<file path="config.mk">
export PLATFORM = ihp-sg13g2
export DESIGN_NAME = mux_channel_scanner_flat
export DESIGN_NICKNAME = d
export VERILOG_FILES = /design/src/rtl/mux_channel_scanner_if.sv /design/src/rtl/mux_channel_scanner.sv /design/src/flat_wrapper.sv
export SDC_FILE = /design/constraint.sdc
export NUM_CORES = 1
export LEC_CHECK = 0
export BUFFER_PORTS_ARGS = -buffer_cell sg13g2_buf_2
export CELL_PAD_IN_SITES_DETAIL_PLACEMENT = 1
export CELL_PAD_IN_SITES_GLOBAL_PLACEMENT = 2
export CORE_MARGIN = 25
export CORE_UTILIZATION = 32
export CTS_CLUSTER_SIZE = 8
export DETAILED_ROUTE_END_ITERATION = 7
export PLACE_DENSITY_LB_ADDON = 0.1
export SKIP_CTS_REPAIR_TIMING = 1
export SLEW_MARGIN = 20
export SYNTH_ARGS = -nofsm -noshare
export SYNTH_HDL_FRONTEND = slang
export SYNTH_SLANG_ARGS = --single-unit
</file>
<file path="constraint.sdc">
create_clock -name clk -period 1.4 [get_ports clk]
set_clock_uncertainty 0.2 [all_clocks]
set_input_delay 0.28 -clock clk [delete_from_list [all_inputs] [get_ports clk]]
set_output_delay 0.28 -clock clk [all_outputs]
set_load 0.005 [all_outputs]
</file>
<file path="src/rtl/mux_channel_scanner_if.sv">
// rtl/mux_channel_scanner_if.sv - control and mux-side signal bundle for the channel scanner
interface mux_channel_scanner_if #(
  parameter int FRAME_CNT_W = 8
);
  logic                   start;
  logic                   continuous;
  logic [3:0]             ch_en;
  logic                   mux_y;
  logic                   S0;
  logic                   S1;
  logic [3:0]             sample;
  logic [3:0]             sample_vld;
  logic                   busy;
  logic                   done;
  logic [FRAME_CNT_W-1:0] frame_cnt;

  modport master (
    output start, continuous, ch_en, mux_y,
    input  S0, S1, sample, sample_vld, busy, done, frame_cnt
  );

  modport slave (
    input  start, continuous, ch_en, mux_y,
    output S0, S1, sample, sample_vld, busy, done, frame_cnt
  );
endinterface

</file>
<file path="src/rtl/mux_channel_scanner.sv">
// rtl/mux_channel_scanner.sv - steps a 4:1 mux select through enabled channels and captures Y
module mux_channel_scanner #(
  parameter int SETTLE_CYCLES = 2,
  parameter int FRAME_CNT_W   = 8
) (
  input  logic                      clk,
  input  logic                      rst,
  mux_channel_scanner_if.slave      bus
);

  typedef enum logic [1:0] {ST_IDLE, ST_SETTLE, ST_CAPTURE} state_t;

  localparam logic [3:0] SETTLE_LAST = 4'(SETTLE_CYCLES - 1);

  state_t                 state_q;
  logic [3:0]             en_q;
  logic [1:0]             ptr_q;
  logic [3:0]             cnt_q;
  logic [3:0]             sample_q;
  logic [3:0]             vld_q;
  logic                   busy_q;
  logic                   done_q;
  logic [FRAME_CNT_W-1:0] fcnt_q;

  logic [2:0]             first_ch;
  logic [2:0]             next_ch;

  // Returns {found, index} of the lowest set mask bit at or above 'from'.
  function automatic logic [2:0] scan_from(input logic [3:0] mask, input logic [2:0] from);
    logic [2:0] r;
    r = 3'b000;
    for (int i = 3; i >= 0; i--) begin
      if (mask[i] && (3'(i) >= from)) r = {1'b1, 2'(i)};
    end
    return r;
  endfunction

  always_comb begin
    first_ch = scan_from(bus.ch_en, 3'd0);
    next_ch  = scan_from(en_q, {1'b0, ptr_q} + 3'd1);
  end

  always_ff @(posedge clk) begin
    if (rst) begin
      state_q  <= ST_IDLE;
      en_q     <= 4'b0000;
      ptr_q    <= 2'b00;
      cnt_q    <= 4'd0;
      sample_q <= 4'b0000;
      vld_q    <= 4'b0000;
      busy_q   <= 1'b0;
      done_q   <= 1'b0;
      fcnt_q   <= '0;
    end else begin
      done_q <= 1'b0;
      case (state_q)
        ST_IDLE: begin
          if (bus.start && (bus.ch_en != 4'b0000)) begin
            en_q    <= bus.ch_en;
            vld_q   <= 4'b0000;
            busy_q  <= 1'b1;
            ptr_q   <= first_ch[1:0];
            cnt_q   <= 4'd0;
            state_q <= ST_SETTLE;
          end
        end
        ST_SETTLE: begin
          if (cnt_q == SETTLE_LAST) begin
            cnt_q   <= 4'd0;
            state_q <= ST_CAPTURE;
          end else begin
            cnt_q <= cnt_q + 4'd1;
          end
        end
        ST_CAPTURE: begin
          sample_q[ptr_q] <= bus.mux_y;
          vld_q[ptr_q]    <= 1'b1;
          if (next_ch[2]) begin
            ptr_q   <= next_ch[1:0];
            state_q <= ST_SETTLE;
          end else begin
            done_q <= 1'b1;
            fcnt_q <= fcnt_q + FRAME_CNT_W'(1);
            // Back-to-back frame: the clear of sample_vld overrides the final capture flag.
            if (bus.continuous && (bus.ch_en != 4'b0000)) begin
              en_q    <= bus.ch_en;
              vld_q   <= 4'b0000;
              ptr_q   <= first_ch[1:0];
              state_q <= ST_SETTLE;
            end else begin
              busy_q  <= 1'b0;
              state_q <= ST_IDLE;
            end
          end
        end
        default: state_q <= ST_IDLE;
      endcase
    end
  end

  assign bus.S0         = ptr_q[0];
  assign bus.S1         = ptr_q[1];
  assign bus.sample     = sample_q;
  assign bus.sample_vld = vld_q;
  assign bus.busy       = busy_q;
  assign bus.done       = done_q;
  assign bus.frame_cnt  = fcnt_q;

endmodule

</file>
<file path="src/flat_wrapper.sv">
// flat-port wrapper written by rule: the top's interface ports become plain ports
module mux_channel_scanner_flat 
#(
  parameter int SETTLE_CYCLES = 2,
  parameter int FRAME_CNT_W   = 8
)
  (clk, rst, bus_start, bus_continuous, bus_ch_en, bus_mux_y, bus_S0, bus_S1, bus_sample, bus_sample_vld, bus_busy, bus_done, bus_frame_cnt);
  mux_channel_scanner_if #(.FRAME_CNT_W(FRAME_CNT_W)) bus_i ();
  input  logic clk;
  input  logic rst;
  input wire logic [$bits(bus_i.start)-1:0] bus_start;
  input wire logic [$bits(bus_i.continuous)-1:0] bus_continuous;
  input wire logic [$bits(bus_i.ch_en)-1:0] bus_ch_en;
  input wire logic [$bits(bus_i.mux_y)-1:0] bus_mux_y;
  output wire logic [$bits(bus_i.S0)-1:0] bus_S0;
  output wire logic [$bits(bus_i.S1)-1:0] bus_S1;
  output wire logic [$bits(bus_i.sample)-1:0] bus_sample;
  output wire logic [$bits(bus_i.sample_vld)-1:0] bus_sample_vld;
  output wire logic [$bits(bus_i.busy)-1:0] bus_busy;
  output wire logic [$bits(bus_i.done)-1:0] bus_done;
  output wire logic [$bits(bus_i.frame_cnt)-1:0] bus_frame_cnt;
  assign bus_i.start = bus_start;
  assign bus_i.continuous = bus_continuous;
  assign bus_i.ch_en = bus_ch_en;
  assign bus_i.mux_y = bus_mux_y;
  assign bus_S0 = bus_i.S0;
  assign bus_S1 = bus_i.S1;
  assign bus_sample = bus_i.sample;
  assign bus_sample_vld = bus_i.sample_vld;
  assign bus_busy = bus_i.busy;
  assign bus_done = bus_i.done;
  assign bus_frame_cnt = bus_i.frame_cnt;
  mux_channel_scanner #(.SETTLE_CYCLES(SETTLE_CYCLES), .FRAME_CNT_W(FRAME_CNT_W)) u_core (.clk(clk), .rst(rst), .bus(bus_i));
endmodule
</file>
# Word-level counts from Yosys, hierarchy flattened
# Cells that the tools add are included.
dict set report word_totals {
  register_bits 30
  inputBits 9
  wordCells 84
}
dict set report op_classes {
  addsub 3
  magnitude_cmp 6
  n_eq_ne 9
  mux 35
  n_bitwise 3
  n_reduce_logical 19
}
# cell n
set ops {}
lappend ops {{2-to-1 mux 4 bit} 7}
lappend ops {{case mux 4 bit (2 select lines)} 3}
lappend ops {{2-to-1 mux 2 bit} 10}
lappend ops {{2-to-1 mux 3 bit} 4}
lappend ops {{adder 8 x 1 -> 8 bit, second input constant} 1}
lappend ops {{AND reduction 2 bit} 4}
lappend ops {{AND reduction 4 bit} 2}
lappend ops {{logical AND 1 bit} 7}
lappend ops {{greater-or-equal comparator 1 x 3 -> 1 bit, first input constant} 2}
lappend ops {{greater-or-equal comparator 2 x 3 -> 1 bit, first input constant} 2}
lappend ops {{2-to-1 mux 1 bit} 6}
lappend ops {{!= test 2 x 1 -> 1 bit, second input constant} 3}
lappend ops {{case mux 2 bit (3 select lines)} 1}
lappend ops {{adder 4 x 1 -> 4 bit, second input constant} 1}
lappend ops {{bitwise mux 4 bit} 1}
lappend ops {{== test 4 x 1 -> 1 bit, second input constant} 1}
lappend ops {{!= test 2 bit, second input constant} 2}
lappend ops {{bitwise OR 4 bit} 1}
lappend ops {{case mux 2 bit (2 select lines)} 1}
lappend ops {{nonzero test 2 bit} 2}
lappend ops {{nonzero test 4 bit} 1}
lappend ops {{adder 2 x 1 -> 3 bit, second input constant} 1}
lappend ops {{less-than comparator 2 x 3 -> 1 bit, second input constant} 1}
lappend ops {{!= test 3 x 1 -> 1 bit, second input constant} 1}
lappend ops {{other kinds (9)} 10}

# Longest topological paths before layout
# Gate-level depths: netlist of the first run.
dict set report logic_depth {
  depth_word 9
  depth_mapped 6
}

# Worst setup path after synthesis of the first run
# OpenSTA, ideal clock, no wires.
dict set report synth_path {
  path_kind {input -> register}
  from {in bus_ch_en[2]}
  to {reg u_core.ptr_q[0]}
  arrival_time_ps 1053
  path_slack_ps 23
  path_stages 6
  path_cell_list {or4_1 buf_4 and2_1 a221oi_1 nor2b_1 nor3_2}
}
dict set report synth_between {
  elab_chain_cells 6
  word_cells_on_any_way 13
}
# element line
set synth_rtl {}
lappend synth_rtl {{start: declaration} flat_wrapper.sv:13} ;# input wire logic [$bits(bus_i.ch_en)-1:0] bus_ch_en;
lappend synth_rtl {{2-to-1 mux 2 bit (3 in series)} mux_channel_scanner.sv:33} ;# if (mask[i] && (3'(i) >= from)) r = {1'b1, 2'(i)};
lappend synth_rtl {{2-to-1 mux 2 bit} mux_channel_scanner.sv:85} ;# if (bus.continuous && (bus.ch_en != 4'b0000)) begin
lappend synth_rtl {{2-to-1 mux 2 bit} mux_channel_scanner.sv:78} ;# if (next_ch[2]) begin
lappend synth_rtl {{case mux 2 bit (2 select lines)} mux_channel_scanner.sv:56} ;# case (state_q)
lappend synth_rtl {{end signal: assignment} mux_channel_scanner.sv:62} ;# ptr_q <= first_ch[1:0];
lappend synth_rtl {{end signal: assignment} mux_channel_scanner.sv:79} ;# ptr_q <= next_ch[1:0];
lappend synth_rtl {{end signal: assignment} mux_channel_scanner.sv:88} ;# ptr_q <= first_ch[1:0];
lappend synth_rtl {{end: declaration} mux_channel_scanner.sv:17} ;# logic [1:0] ptr_q;
# Several ways; a longest one is shown, not always the timed one. The select of a mux whose other input is x is not followed.
# A chain may end at the register's enable or synchronous reset.

# Final worst setup path of the first run
dict set report layout_path {
  from {reg u_core.ptr_q[1]}
  to {reg u_core.en_q[1]}
}
dict set report layout_between {
  elab_chain_cells 9
  word_cells_on_any_way 15
}
# element line
set layout_rtl {}
lappend layout_rtl {{adder 2 x 1 -> 3 bit (*)} mux_channel_scanner.sv:40} ;# next_ch = scan_from(en_q, {1'b0, ptr_q} + 3'd1);
lappend layout_rtl {{greater-or-equal comparator 2 x 3 -> 1 bit} mux_channel_scanner.sv:33}
lappend layout_rtl {{logical AND 1 bit} mux_channel_scanner.sv:33}
lappend layout_rtl {{2-to-1 mux 3 bit (3 in series)} mux_channel_scanner.sv:33}
lappend layout_rtl {{2-to-1 mux 3 bit (*)} mux_channel_scanner.sv:33}
lappend layout_rtl {{!= test 2 bit (no line) (*)} n/a}
lappend layout_rtl {{AND reduction 4 bit (no line) (*)} n/a}
lappend layout_rtl {{end signal: assignment} mux_channel_scanner.sv:59} ;# en_q <= bus.ch_en;
lappend layout_rtl {{end signal: assignment} mux_channel_scanner.sv:86} ;# en_q <= bus.ch_en;
lappend layout_rtl {{end: declaration} mux_channel_scanner.sv:16} ;# logic [3:0] en_q;
# Every way passes the cells marked *; elsewhere a longest branch is shown, timed or not.

==> metrics.md, run 1 <==
| Metric | Value |
|---|---|
| Max Cap Viol | `0` |
| Worst-margin pin slew | `between 0.2 and 0.25 ns` |
| Most frequent cells in the layout | `buf_2, tiehi, dfrbpq_1` |
| Critical Path Most Common Cell | `buf_2` |
| Outcome | `finished, final reports clean` |
| TNS Setup | `0 ns` |
| Die height | `around 140 um` |
| Initial antenna violation count | `0` |
| Tap cell count | `0` |
| Worst Hold Class | `in -> reg` |
| Die W | `between 100 and 150 um` |
| Detailed Route Iter0 Violations | `between 60 and 70` |
| Worst slack, placed | `-0.0711 ns` |
| Yosys cell types | `27` |
| Critical-path top delay cell | `dfrbpq_1` |
| Post-synthesis mux area share | `under 10%` |
| Simple-gate area share of the yosys netlist | `26.9%` |
| Crit path capture type | `register` |
| Post-Syn Instances | `173` |
| Hold Violations, Final | `0` |
| Wirelength, routed | `between 5000 and 6000 um` |
| Mapped Avg Cell Area | `~16 sq um` |
| Netlist Area Pre-Place | `2750 sq um` |
| CTS Buf Count | `9` |
| Post-Place Cells | `between 200 and 250` |
| # rows | `24` |
| Seq/Total Area, Yosys | `51.6%` |
| Max-fanout violation count | `0` |
| Setup violators final | `0` |
| DP HPWL | `about 4800 um` |
| Initial Util | `between 30% and 40%` |
| CTS H-tree depth | `3` |
| Min cycle time layout | `1.30 ns` |
| Worst path bufs/invs | `2` |
| Highest routed layer | `Metal4` |
| YS warnings | `1` |
| Avg WL per Cell | `approximately 23 um` |
| Synth-to-Final Area Change | `28.5%` |
| Drt pass-1 iters | `4` |
| CP required | `around 1.3 ns` |
| Main synth FF type | `dfrbpq_1` |
| DR WL Metal4 | `between 30 and 40 um` |
| IO buf count | `28` |
| Pleak | `slightly below 300 nW` |
| DR vias/cell | `between 5 and 6` |
| Pwr/cell area | `between 400 and 500 nW/um^2` |
| DIE AREA | `about 20,000 sq um` |
| Largest family of logic cells by synthesized area | `simple AND/OR/NAND/NOR gates` |
| # DRC | `0` |
| Worst setup SP type | `register` |
| Non-filler cells, final | `263` |
| Seq cells post-synth | `29` |
| Worst stage delay on the critical path | `0.22 ns` |
| Final net count | `between 200 and 300` |
| Core footprint | `~8400 sq um` |
| Routed wl Metal3 | `~2400 um` |
| Clock transition at path regs | `~0.040 ns` |
| Root cell of the clock tree | `buf_4` |
| XOR/XNOR Fraction of Synth Area | `roughly 3.7%` |
| Peak fanout along the critical path | `5` |
| Clock latency at the later pin of the worst-skew pair | `around 0.22 ns` |
| WS Path Type | `reg -> reg` |
| CTS tree | `done` |
| Crit-path leading delay family | `compound AO/OA/AOI/OAI gates` |
| Complex-gate fraction of the synthesized area | `a little under an eighth` |
| Vias in the first global route | `approximately 1,500` |
| Post-route setup slack | `0.104 ns` |
| Worst Path Arrival | `1.19 ns` |
| Grt total ovfl | `0` |
| Number of diodes | `0` |
| Fmax | `approximately 770 MHz` |
| Crit path cell chain | `and2_1, a221oi_1, buf_2, o21ai_1, buf_2, nand2_1, a21oi_1` |
| Io pins | `29` |
| Largest net degree at the start of global routing | `9` |
| Clk buf depth | `2` |
| Share of cells above drive strength 1 | `17.9%` |
| RePlAce Congestion | `approximately 0.5` |
| Slew margin rel. | `about 91%` |
| Fin crit share | `about 93%` |
| Clock sink count | `29` |
| Routed Antenna Nets | `0` |
| Wl on Metal2 | `3540 um` |
| Max VDD drop | `about 3.4 mV` |
| First-pass GRT wire length | `just under 10,000 um` |
| Slew Limit Fails | `0` |
| Commonest non-fill, non-tap cell in the layout | `buf_2` |
| Total number of vias | `1,368` |
| Tot GR Track Use | `4.44%` |
-- cell type report --
| type | instances | area [sq um] |
|---|---|---|
| Tie cell | 29 | 210 |
| Inverter | 7 | 38.1 |
| Clock buffer | 9 | 131 |
| Timing Repair Buffer | 58 | 486 |
| Multi-Input combinational cell | 128 | 1230 |
| Fill cell | 611 | 4820 |
| Clock inverter | 3 | 16.3 |
| Sequential cell | 29 | 1420 |
-- power by group --
| part | total, mW | switching, mW | internal, mW |
|---|---|---|---|
| Combinational | 0.156 | 0.0903 | 0.0653 |
| Sequential | 1.16 | 0.0119 | 1.15 |
| Clock | 0.446 | 0.205 | 0.241 |
| Total | 1.76 | 0.307 | 1.46 |
-- synth_stat cells (all sizes together), types with 3 or more instances --
master  number  area share [%]
a21o         3             1.4
mux2         3             2.0
xnor2        7             3.7
a221oi       3             1.6
nand2b      10             3.3
nand3        7             2.3
o21ai        8             2.6
nand2       16             4.2
nor3        10             3.6
dfrbpq      29              52
nor2b        7             2.3
inv          7             1.4
buf          8             2.4
nor2        24             6.3
a22oi        3             1.2
a21oi       15             4.9
nor4         3             1.2
-- stage by stage --
stage | instance area [sq um] | util, % | total power [mW] | hold WS [ns]
after floorplan | 2960 | - | 1.26 | 0.0693
after global placement | 3350 | 40.1 | 1.32 | 0.0753
after detailed placement | 3350 | 40.1 | 1.32 | 0.0776
after CTS | 3500 | 41.8 | 1.78 | 0.0454
after global routing | 3540 | 42.3 | 1.85 | 0.0497
final | 3540 | 42.3 | 1.76 | 0.0515
-- path summary, 6_finish.rpt --
kind	start	to	slack, ns	cells after the start
min	rst	u_core.bus.frame_cnt[5]$_SDFFE_PP0P_	0.05	2
max reg2reg	u_core.ptr_q[1]$_SDFFE_PP0P_	u_core.en_q[1]$_SDFFE_PP0P_	0.10	7
max	u_core.ptr_q[1]$_SDFFE_PP0P_	u_core.en_q[1]$_SDFFE_PP0P_	0.10	7
min reg2reg	u_core.bus.sample_vld[0]$_SDFFE_PP0P_	u_core.bus.sample_vld[0]$_SDFFE_PP0P_	0.08	2
-- layer usage --
layer / track usage (%) / up-vias
Metal5: 0 / -
Metal4: 0 / 0
Metal3: 6.40 / 8
Metal2: 12.0 / 596
Metal1: - / 764
-- sequential cells by signal, indices dropped and copies added (netlist names) --
signal	flops
u_core.bus.done	1
u_core.bus.busy	1
u_core.ptr_q	2
u_core.bus.sample_vld	4
u_core.bus.frame_cnt	8
u_core.cnt_q	4
u_core.bus.sample	4
u_core.state_q	2
u_core.en_q	3
-- cells by family after synthesis --
family / after synthesis
muxes: 3
and+or+nand+nor: 86
xor gates and xnor gates: 7
buffers and inverters: 15
DFF: 29
other: 1
AOI/OAI and AO/OA: 32
No activity file was read; power rests on OpenSTA's default activity.
==> inputs of run 2 (changes only) <==
SETUP_SLACK_MARGIN = 0.2   (was unset)
==> run 2 against run 1 <==
  * Highest routed layer is now Metal5
  * Critical endpoint unchanged
  * Register-to-register slack worse by 0.05 ns
  * Non-clock buffer count is 5 higher
  * Fmax is 3.9% lower
  * Worst setup slack worse by 0.053 ns
  * First-iteration DRC count is 9.2% lower
  * Clock power hardly changed
==> metrics.md, run 2 (synthesis results as in run 1) <==
| Metric | Value |
|---|---|
| Wl on Metal2 | `about 3800 um` |
| Slew Limit Fails | `0` |
| Largest net degree at the start of global routing | `9` |
| Clock sink count | `29` |
| Worst Reg-to-Reg Cells | `7` |
| Die height | `between 100 and 150 um` |
| Total number of vias | `about 1,400` |
| TNS Setup | `0 ns` |
| Sw Pwr | `about 0.32 mW` |
| Share of cells above drive strength 1 | `around a quarter` |
| Min cycle time layout | `between 1 and 1.5 ns` |
| # DRC | `0` |
| Fin crit share | `a little over nine tenths` |
| Root cell of the clock tree | `buf_4` |
| Hold Path Stages | `2` |
| Initial antenna violation count | `0` |
| DR vias/cell | `~5.4` |
| Routed wl Metal3 | `~2400 um` |
| Vias in the first global route | `between 1,500 and 2,000` |
| Synth-to-Final Area Change | `33.4%` |
| Hold Violations, Final | `0` |
| Worst Hold Class | `in -> reg` |
| Max VDD drop | `3.03 mV` |
| Post-route setup slack | `about 0.05 ns` |
| Critical Path Most Common Cell | `nand2b_1` |
| Io pins | `29` |
| Grt total ovfl | `0` |
| Seq pwr share | `65.2%` |
| Routed Antenna Nets | `0` |
| Worst stage delay on the critical path | `0.20 ns` |
| Final net count | `roughly 280` |
| Worst slack, placed | `-0.0685 ns` |
| Max Cap Viol | `0` |
| IO buf count | `28` |
| Worst setup SP type | `register` |
| # rows | `24` |
| Setup violators final | `0` |
| Worst-margin pin slew | `0.234 ns` |
| WS Path Type | `reg -> reg` |
| Clk network pwr share | `25.0%` |
| Most frequent cells in the layout | `buf_2, tiehi, buf_1` |
| Worst R2R Setup Slack | `between 0.05 and 0.06 ns` |
| RSZ-0062 raised after global routing | `true` |
| RePlAce Congestion | `0.486` |
| Tot GR Track Use | `4.67%` |
| Peak fanout along the critical path | `5` |
| Max-fanout violation count | `0` |
| Pleak | `around 280 nW` |
| Internal power | `between 1 and 1.5 mW` |
| Initial Util | `32.9%` |
| DIE AREA | `between 20,000 and 25,000 sq um` |
| CTS H-tree depth | `3` |
| Commonest non-fill, non-tap cell in the layout | `buf_2` |
| Drt pass-1 iters | `4` |
| Clock transition at path regs | `approximately 0.040 ns` |
| Max reg flops | `8` |
| Critical-path top delay cell | `dfrbpq_2` |
| DP HPWL | `a little over 5000 um` |
| Clk buf depth | `2` |
| Slew margin rel. | `about nine tenths` |
| Outcome | `finished, final reports clean` |
| Crit path capture type | `register` |
| Crit path cell chain | `nand2b_1, a221oi_1, buf_2, o21ai_1, buf_1, nand2b_1, a21oi_2` |
| Pwr/cell area | `487 nW/um^2` |
| Gate power share | `about a tenth` |
| DR WL Metal4 | `~60 um` |
| Clock latency at the later pin of the worst-skew pair | `~0.22 ns` |
| Die W | `around 140 um` |
| Detailed Route Iter0 Violations | `59` |
| Tap cell count | `0` |
| Wirelength, routed | `~6400 um` |
| Core footprint | `~8400 sq um` |
| Fmax | `around 740 MHz` |
| First-pass GRT wire length | `between 10,000 and 15,000 um` |
| Avg WL per Cell | `23.7 um` |
| CTS tree | `done` |
| CP required | `~1.3 ns` |
| Switching share of power | `18.0%` |
| Worst Path Arrival | `around 1.3 ns` |
| Number of diodes | `0` |
| CTS Buf Count | `9` |
[run 2: metal layers]
layer	vias to the layer above	share of wire (%)	global-route usage (%)
Metal1	772	-	-
Metal4	2	0.94	0
Metal5	-	0.11	0
Metal3	18	38	6.60
Metal2	654	60	12.8
[run 2: metrics by stage]
| stage | total power [mW] | cell area [sq um] | utilization [%] | hold slack, ns | instances |
|---|---|---|---|---|---|
| after floorplan | 1.26 | 2970 | - | 0.0693 | 201 |
| after global placement | 1.32 | 3330 | 39.8 | 0.0751 | 245 |
| after detailed placement | 1.32 | 3330 | 39.8 | 0.0855 | 245 |
| after CTS | 1.78 | 3480 | 41.6 | 0.0499 | 257 |
| after global routing | 1.87 | 3670 | 43.9 | 0.0498 | 268 |
| final | 1.79 | 3670 | 43.9 | 0.0556 | 268 |
[run 2: area by class of cell]
cell class	instances	area, sq um
inverters	7	39.9
clock buffers	9	131
multi-input cells	128	1300
tie cells	29	210
clock inverters	3	16.3
flip-flops and latches	29	1430
fillers	614	4690
repair buffers	63	548
[run 2: worst max-delay path, delay by kind of cell (launching register included)]
kind                   cells  cell delay [ns]
flip-flops                 1             0.20
buffers and inverters      2             0.24
AND/OR/NAND/NOR            2             0.18
AO/OA/AOI/OAI              3             0.40
[run 2: final timing paths]
kind | end | startpoint
worst max-delay path | u_core.en_q[1]$_SDFFE_PP0P_ | u_core.ptr_q[0]$_SDFFE_PP0P_
worst min-delay path | u_core.bus.sample[0]$_SDFFE_PP0P_ | rst
worst max register to register | u_core.en_q[1]$_SDFFE_PP0P_ | u_core.ptr_q[0]$_SDFFE_PP0P_
worst min register to register | u_core.bus.sample[0]$_SDFFE_PP0P_ | u_core.bus.sample[0]$_SDFFE_PP0P_
[run 2: power groups by stage]
stage               registers, mW  clock network, mW  logic, mW
floorplan                    1.17                  0     0.0857
global placement             1.17                  0      0.141
detailed placement           1.18                  0      0.146
CTS                          1.16              0.470      0.147
global route                 1.17              0.510      0.196
finish                       1.16              0.447      0.174
==> inputs of run 3 (changes only) <==
ABC_AREA = 0   (was unset)
CORE_UTILIZATION = 39   (was 32)
clock period = 1.7 ns   (was 1.4 ns; I/O delays follow)
==> run 3 against run 2 <==
  * Hold slack improved by 0.032 ns
  * Non-clock buffer count decreased by 22
  * Cell count decreased by 8.2%
  * First-iteration DRC count increased by 8.5%
  * Register-to-register slack improved by 0.25 ns
  * Clock-buffer cell count unchanged
  * Via count decreased by 5.7%
  * Global-route usage increased by 0.14 points
  * Clock power decreased by 18%
  * Worst setup slack improved by 0.25 ns
  * Critical endpoint is now u_core.bus.sample_vld[1]$_SDFFE_PP0P_
  * Largest cell class unchanged
==> metrics.md, run 3 (synthesis results as in run 1) <==
| Metric | Value |
|---|---|
| Outcome | `finished, final reports clean` |
| Grt total ovfl | `0` |
| Crit-path leading delay family | `simple AND/OR/NAND/NOR gates` |
| Die W | `around 130 um` |
| Worst path bufs/invs | `2` |
| Drt pass-1 iters | `4` |
| DP HPWL | `4570 um` |
| Detailed Route Iter0 Violations | `64` |
| Fin crit share | `between 80% and 90%` |
| Tap cell count | `0` |
| Wirelength, routed | `5990 um` |
| Routed wl Metal3 | `roughly 2600 um` |
| Switching share of power | `17.7%` |
| Avg WL per Cell | `24.3 um` |
| Hold Worst Slack | `approximately 0.088 ns` |
| Setup violators final | `0` |
| Worst-margin pin slew | `between 0.2 and 0.25 ns` |
| Max reg flops | `8` |
| Io pins | `29` |
| Routed Antenna Nets | `0` |
| Gate power share | `slightly above 8%` |
| DIE AREA | `between 15,000 and 20,000 sq um` |
| Non-filler cells, final | `around 250` |
| # DRC | `0` |
| Core footprint | `6630 sq um` |
| Crit path capture type | `register` |
| Post-Place Cells | `approximately 230` |
| Initial Util | `a little over 40%` |
| Grt Metal2 use | `between 10 and 15%` |
| Slew Limit Fails | `0` |
| Clk network pwr share | `25.5%` |
| DR vias/cell | `5.54` |
| Root cell of the clock tree | `buf_4` |
| Internal power | `~1.2 mW` |
| Hold Violations, Final | `0` |
| Die height | `between 100 and 150 um` |
| Largest net degree at the start of global routing | `9` |
| # rows | `21` |
| Vias in the first global route | `1,447` |
| Commonest non-fill, non-tap cell in the layout | `buf_2` |
| Max Cap Viol | `0` |
| Tot GR Track Use | `between 4 and 5%` |
| Max-fanout violation count | `0` |
| Synth-to-Final Area Change | `24.6%` |
| Worst Path Arrival | `between 1 and 1.5 ns` |
| Wl on Metal2 | `about 3300 um` |
| TNS Setup | `0 ns` |
| Seq pwr share | `between 60% and 70%` |
| RSZ-0062 raised after global routing | `false` |
| Fmax | `slightly above 700 MHz` |
| Max VDD drop | `roughly 3 mV` |
| GR Layer Usage Metal3 | `approximately 7.5%` |
| CTS H-tree depth | `3` |
| Critical Path Most Common Cell | `buf_2` |
| Worst setup SP type | `register` |
| CTS tree | `done` |
| CTS Buf Count | `9` |
| Critical-path top delay cell | `dfrbpq_1` |
| Clk buf depth | `2` |
| Slew margin rel. | `approximately nine tenths` |
| Clock latency at the later pin of the worst-skew pair | `0.22 ns` |
| Final net count | `254` |
| CP required | `1.59 ns` |
| Pleak | `between 150 and 200 nW` |
| Clock transition at path regs | `0.04 ns` |
| DR WL Metal4 | `around 130 um` |
| Peak fanout along the critical path | `8` |
| Number of diodes | `0` |
| Share of cells above drive strength 1 | `a little under a fifth` |
| First-pass GRT wire length | `approximately 9300 um` |
| Initial antenna violation count | `0` |
| Most frequent cells in the layout | `buf_2, dfrbpq_1, tiehi` |
| Clock sink count | `29` |
| Crit path cell chain | `nand2b_1, a221oi_1, buf_2, o21ai_1, buf_2, or2_1, nor2_1` |
| Min cycle time layout | `between 1 and 1.5 ns` |
| RePlAce Congestion | `between 0.5 and 0.6` |
| Total number of vias | `~1,400` |
| IO buf count | `28` |
| Worst stage delay on the critical path | `0.24 ns` |
| Worst Hold Class | `reg -> reg` |
| Sw Pwr | `0.256 mW` |
| WS Path Type | `reg -> reg` |
| Most used routing layer | `Metal2` |
| Metal4 GRT Util | `0%` |
| Pwr/cell area | `422 nW/um^2` |
run 3: worst paths after layout:
path                                    startpoint                               endpoint  slack [ns]  cells after the start
max                   u_core.ptr_q[0]$_SDFFE_PP0P_  u_core.bus.sample_vld[1]$_SDFFE_PP0P_        0.30                      7
min reg2reg  u_core.bus.sample_vld[1]$_SDFFE_PP0P_  u_core.bus.sample_vld[1]$_SDFFE_PP0P_        0.09                      2
max reg2reg           u_core.ptr_q[0]$_SDFFE_PP0P_  u_core.bus.sample_vld[1]$_SDFFE_PP0P_        0.30                      7
min          u_core.bus.sample_vld[1]$_SDFFE_PP0P_  u_core.bus.sample_vld[1]$_SDFFE_PP0P_        0.09                      2
run 3: worst reg2reg max path, stage by stage (launching register included):
cell and delay (ns):
dfrbpq_1 0.24, nand2b_1 0.11, a221oi_1 0.15, buf_2 0.14
o21ai_1 0.09, buf_2 0.12, or2_1 0.15, nor2_1 0.08
run 3: metal layers:
layer | up-vias | share of wire (%)
Metal5 | - | 0
Metal3 | 25 | 43
Metal2 | 613 | 55
Metal1 | 726 | -
Metal4 | 0 | 2.2
run 3: power by group through the flow:
stage          Combinational [mW]  Sequential [mW]  Clock [mW]
6_report                    0.118            0.961       0.368
3_5_place_dp                0.107            0.970           0
5_1_grt                     0.130            0.962       0.419
4_1_cts                     0.109            0.960       0.384
2_1_floorplan              0.0694            0.966           0
3_3_place_gp                0.103            0.969           0
run 3: final cells by class:
type	instances	area [sq um]
tie	29	210
fill	477	3200
timing repair buffer	41	356
inverter	7	38.1
multi-input combinational	128	1260
sequential	29	1420
clock buffer	9	131
clock inverter	3	16.3
run 3: through the flow:
stage / util [%] / area, sq um / setup slack, ns / power [mW]
2_1_floorplan: - / 2960 / 0.263 / 1.03
3_3_place_gp: 48.5 / 3220 / 0.123 / 1.07
3_5_place_dp: 48.5 / 3220 / 0.0697 / 1.08
6_report: 51.7 / 3430 / 0.303 / 1.45
5_1_grt: 51.7 / 3430 / 0.196 / 1.51
4_1_cts: 50.7 / 3360 / 0.137 / 1.45
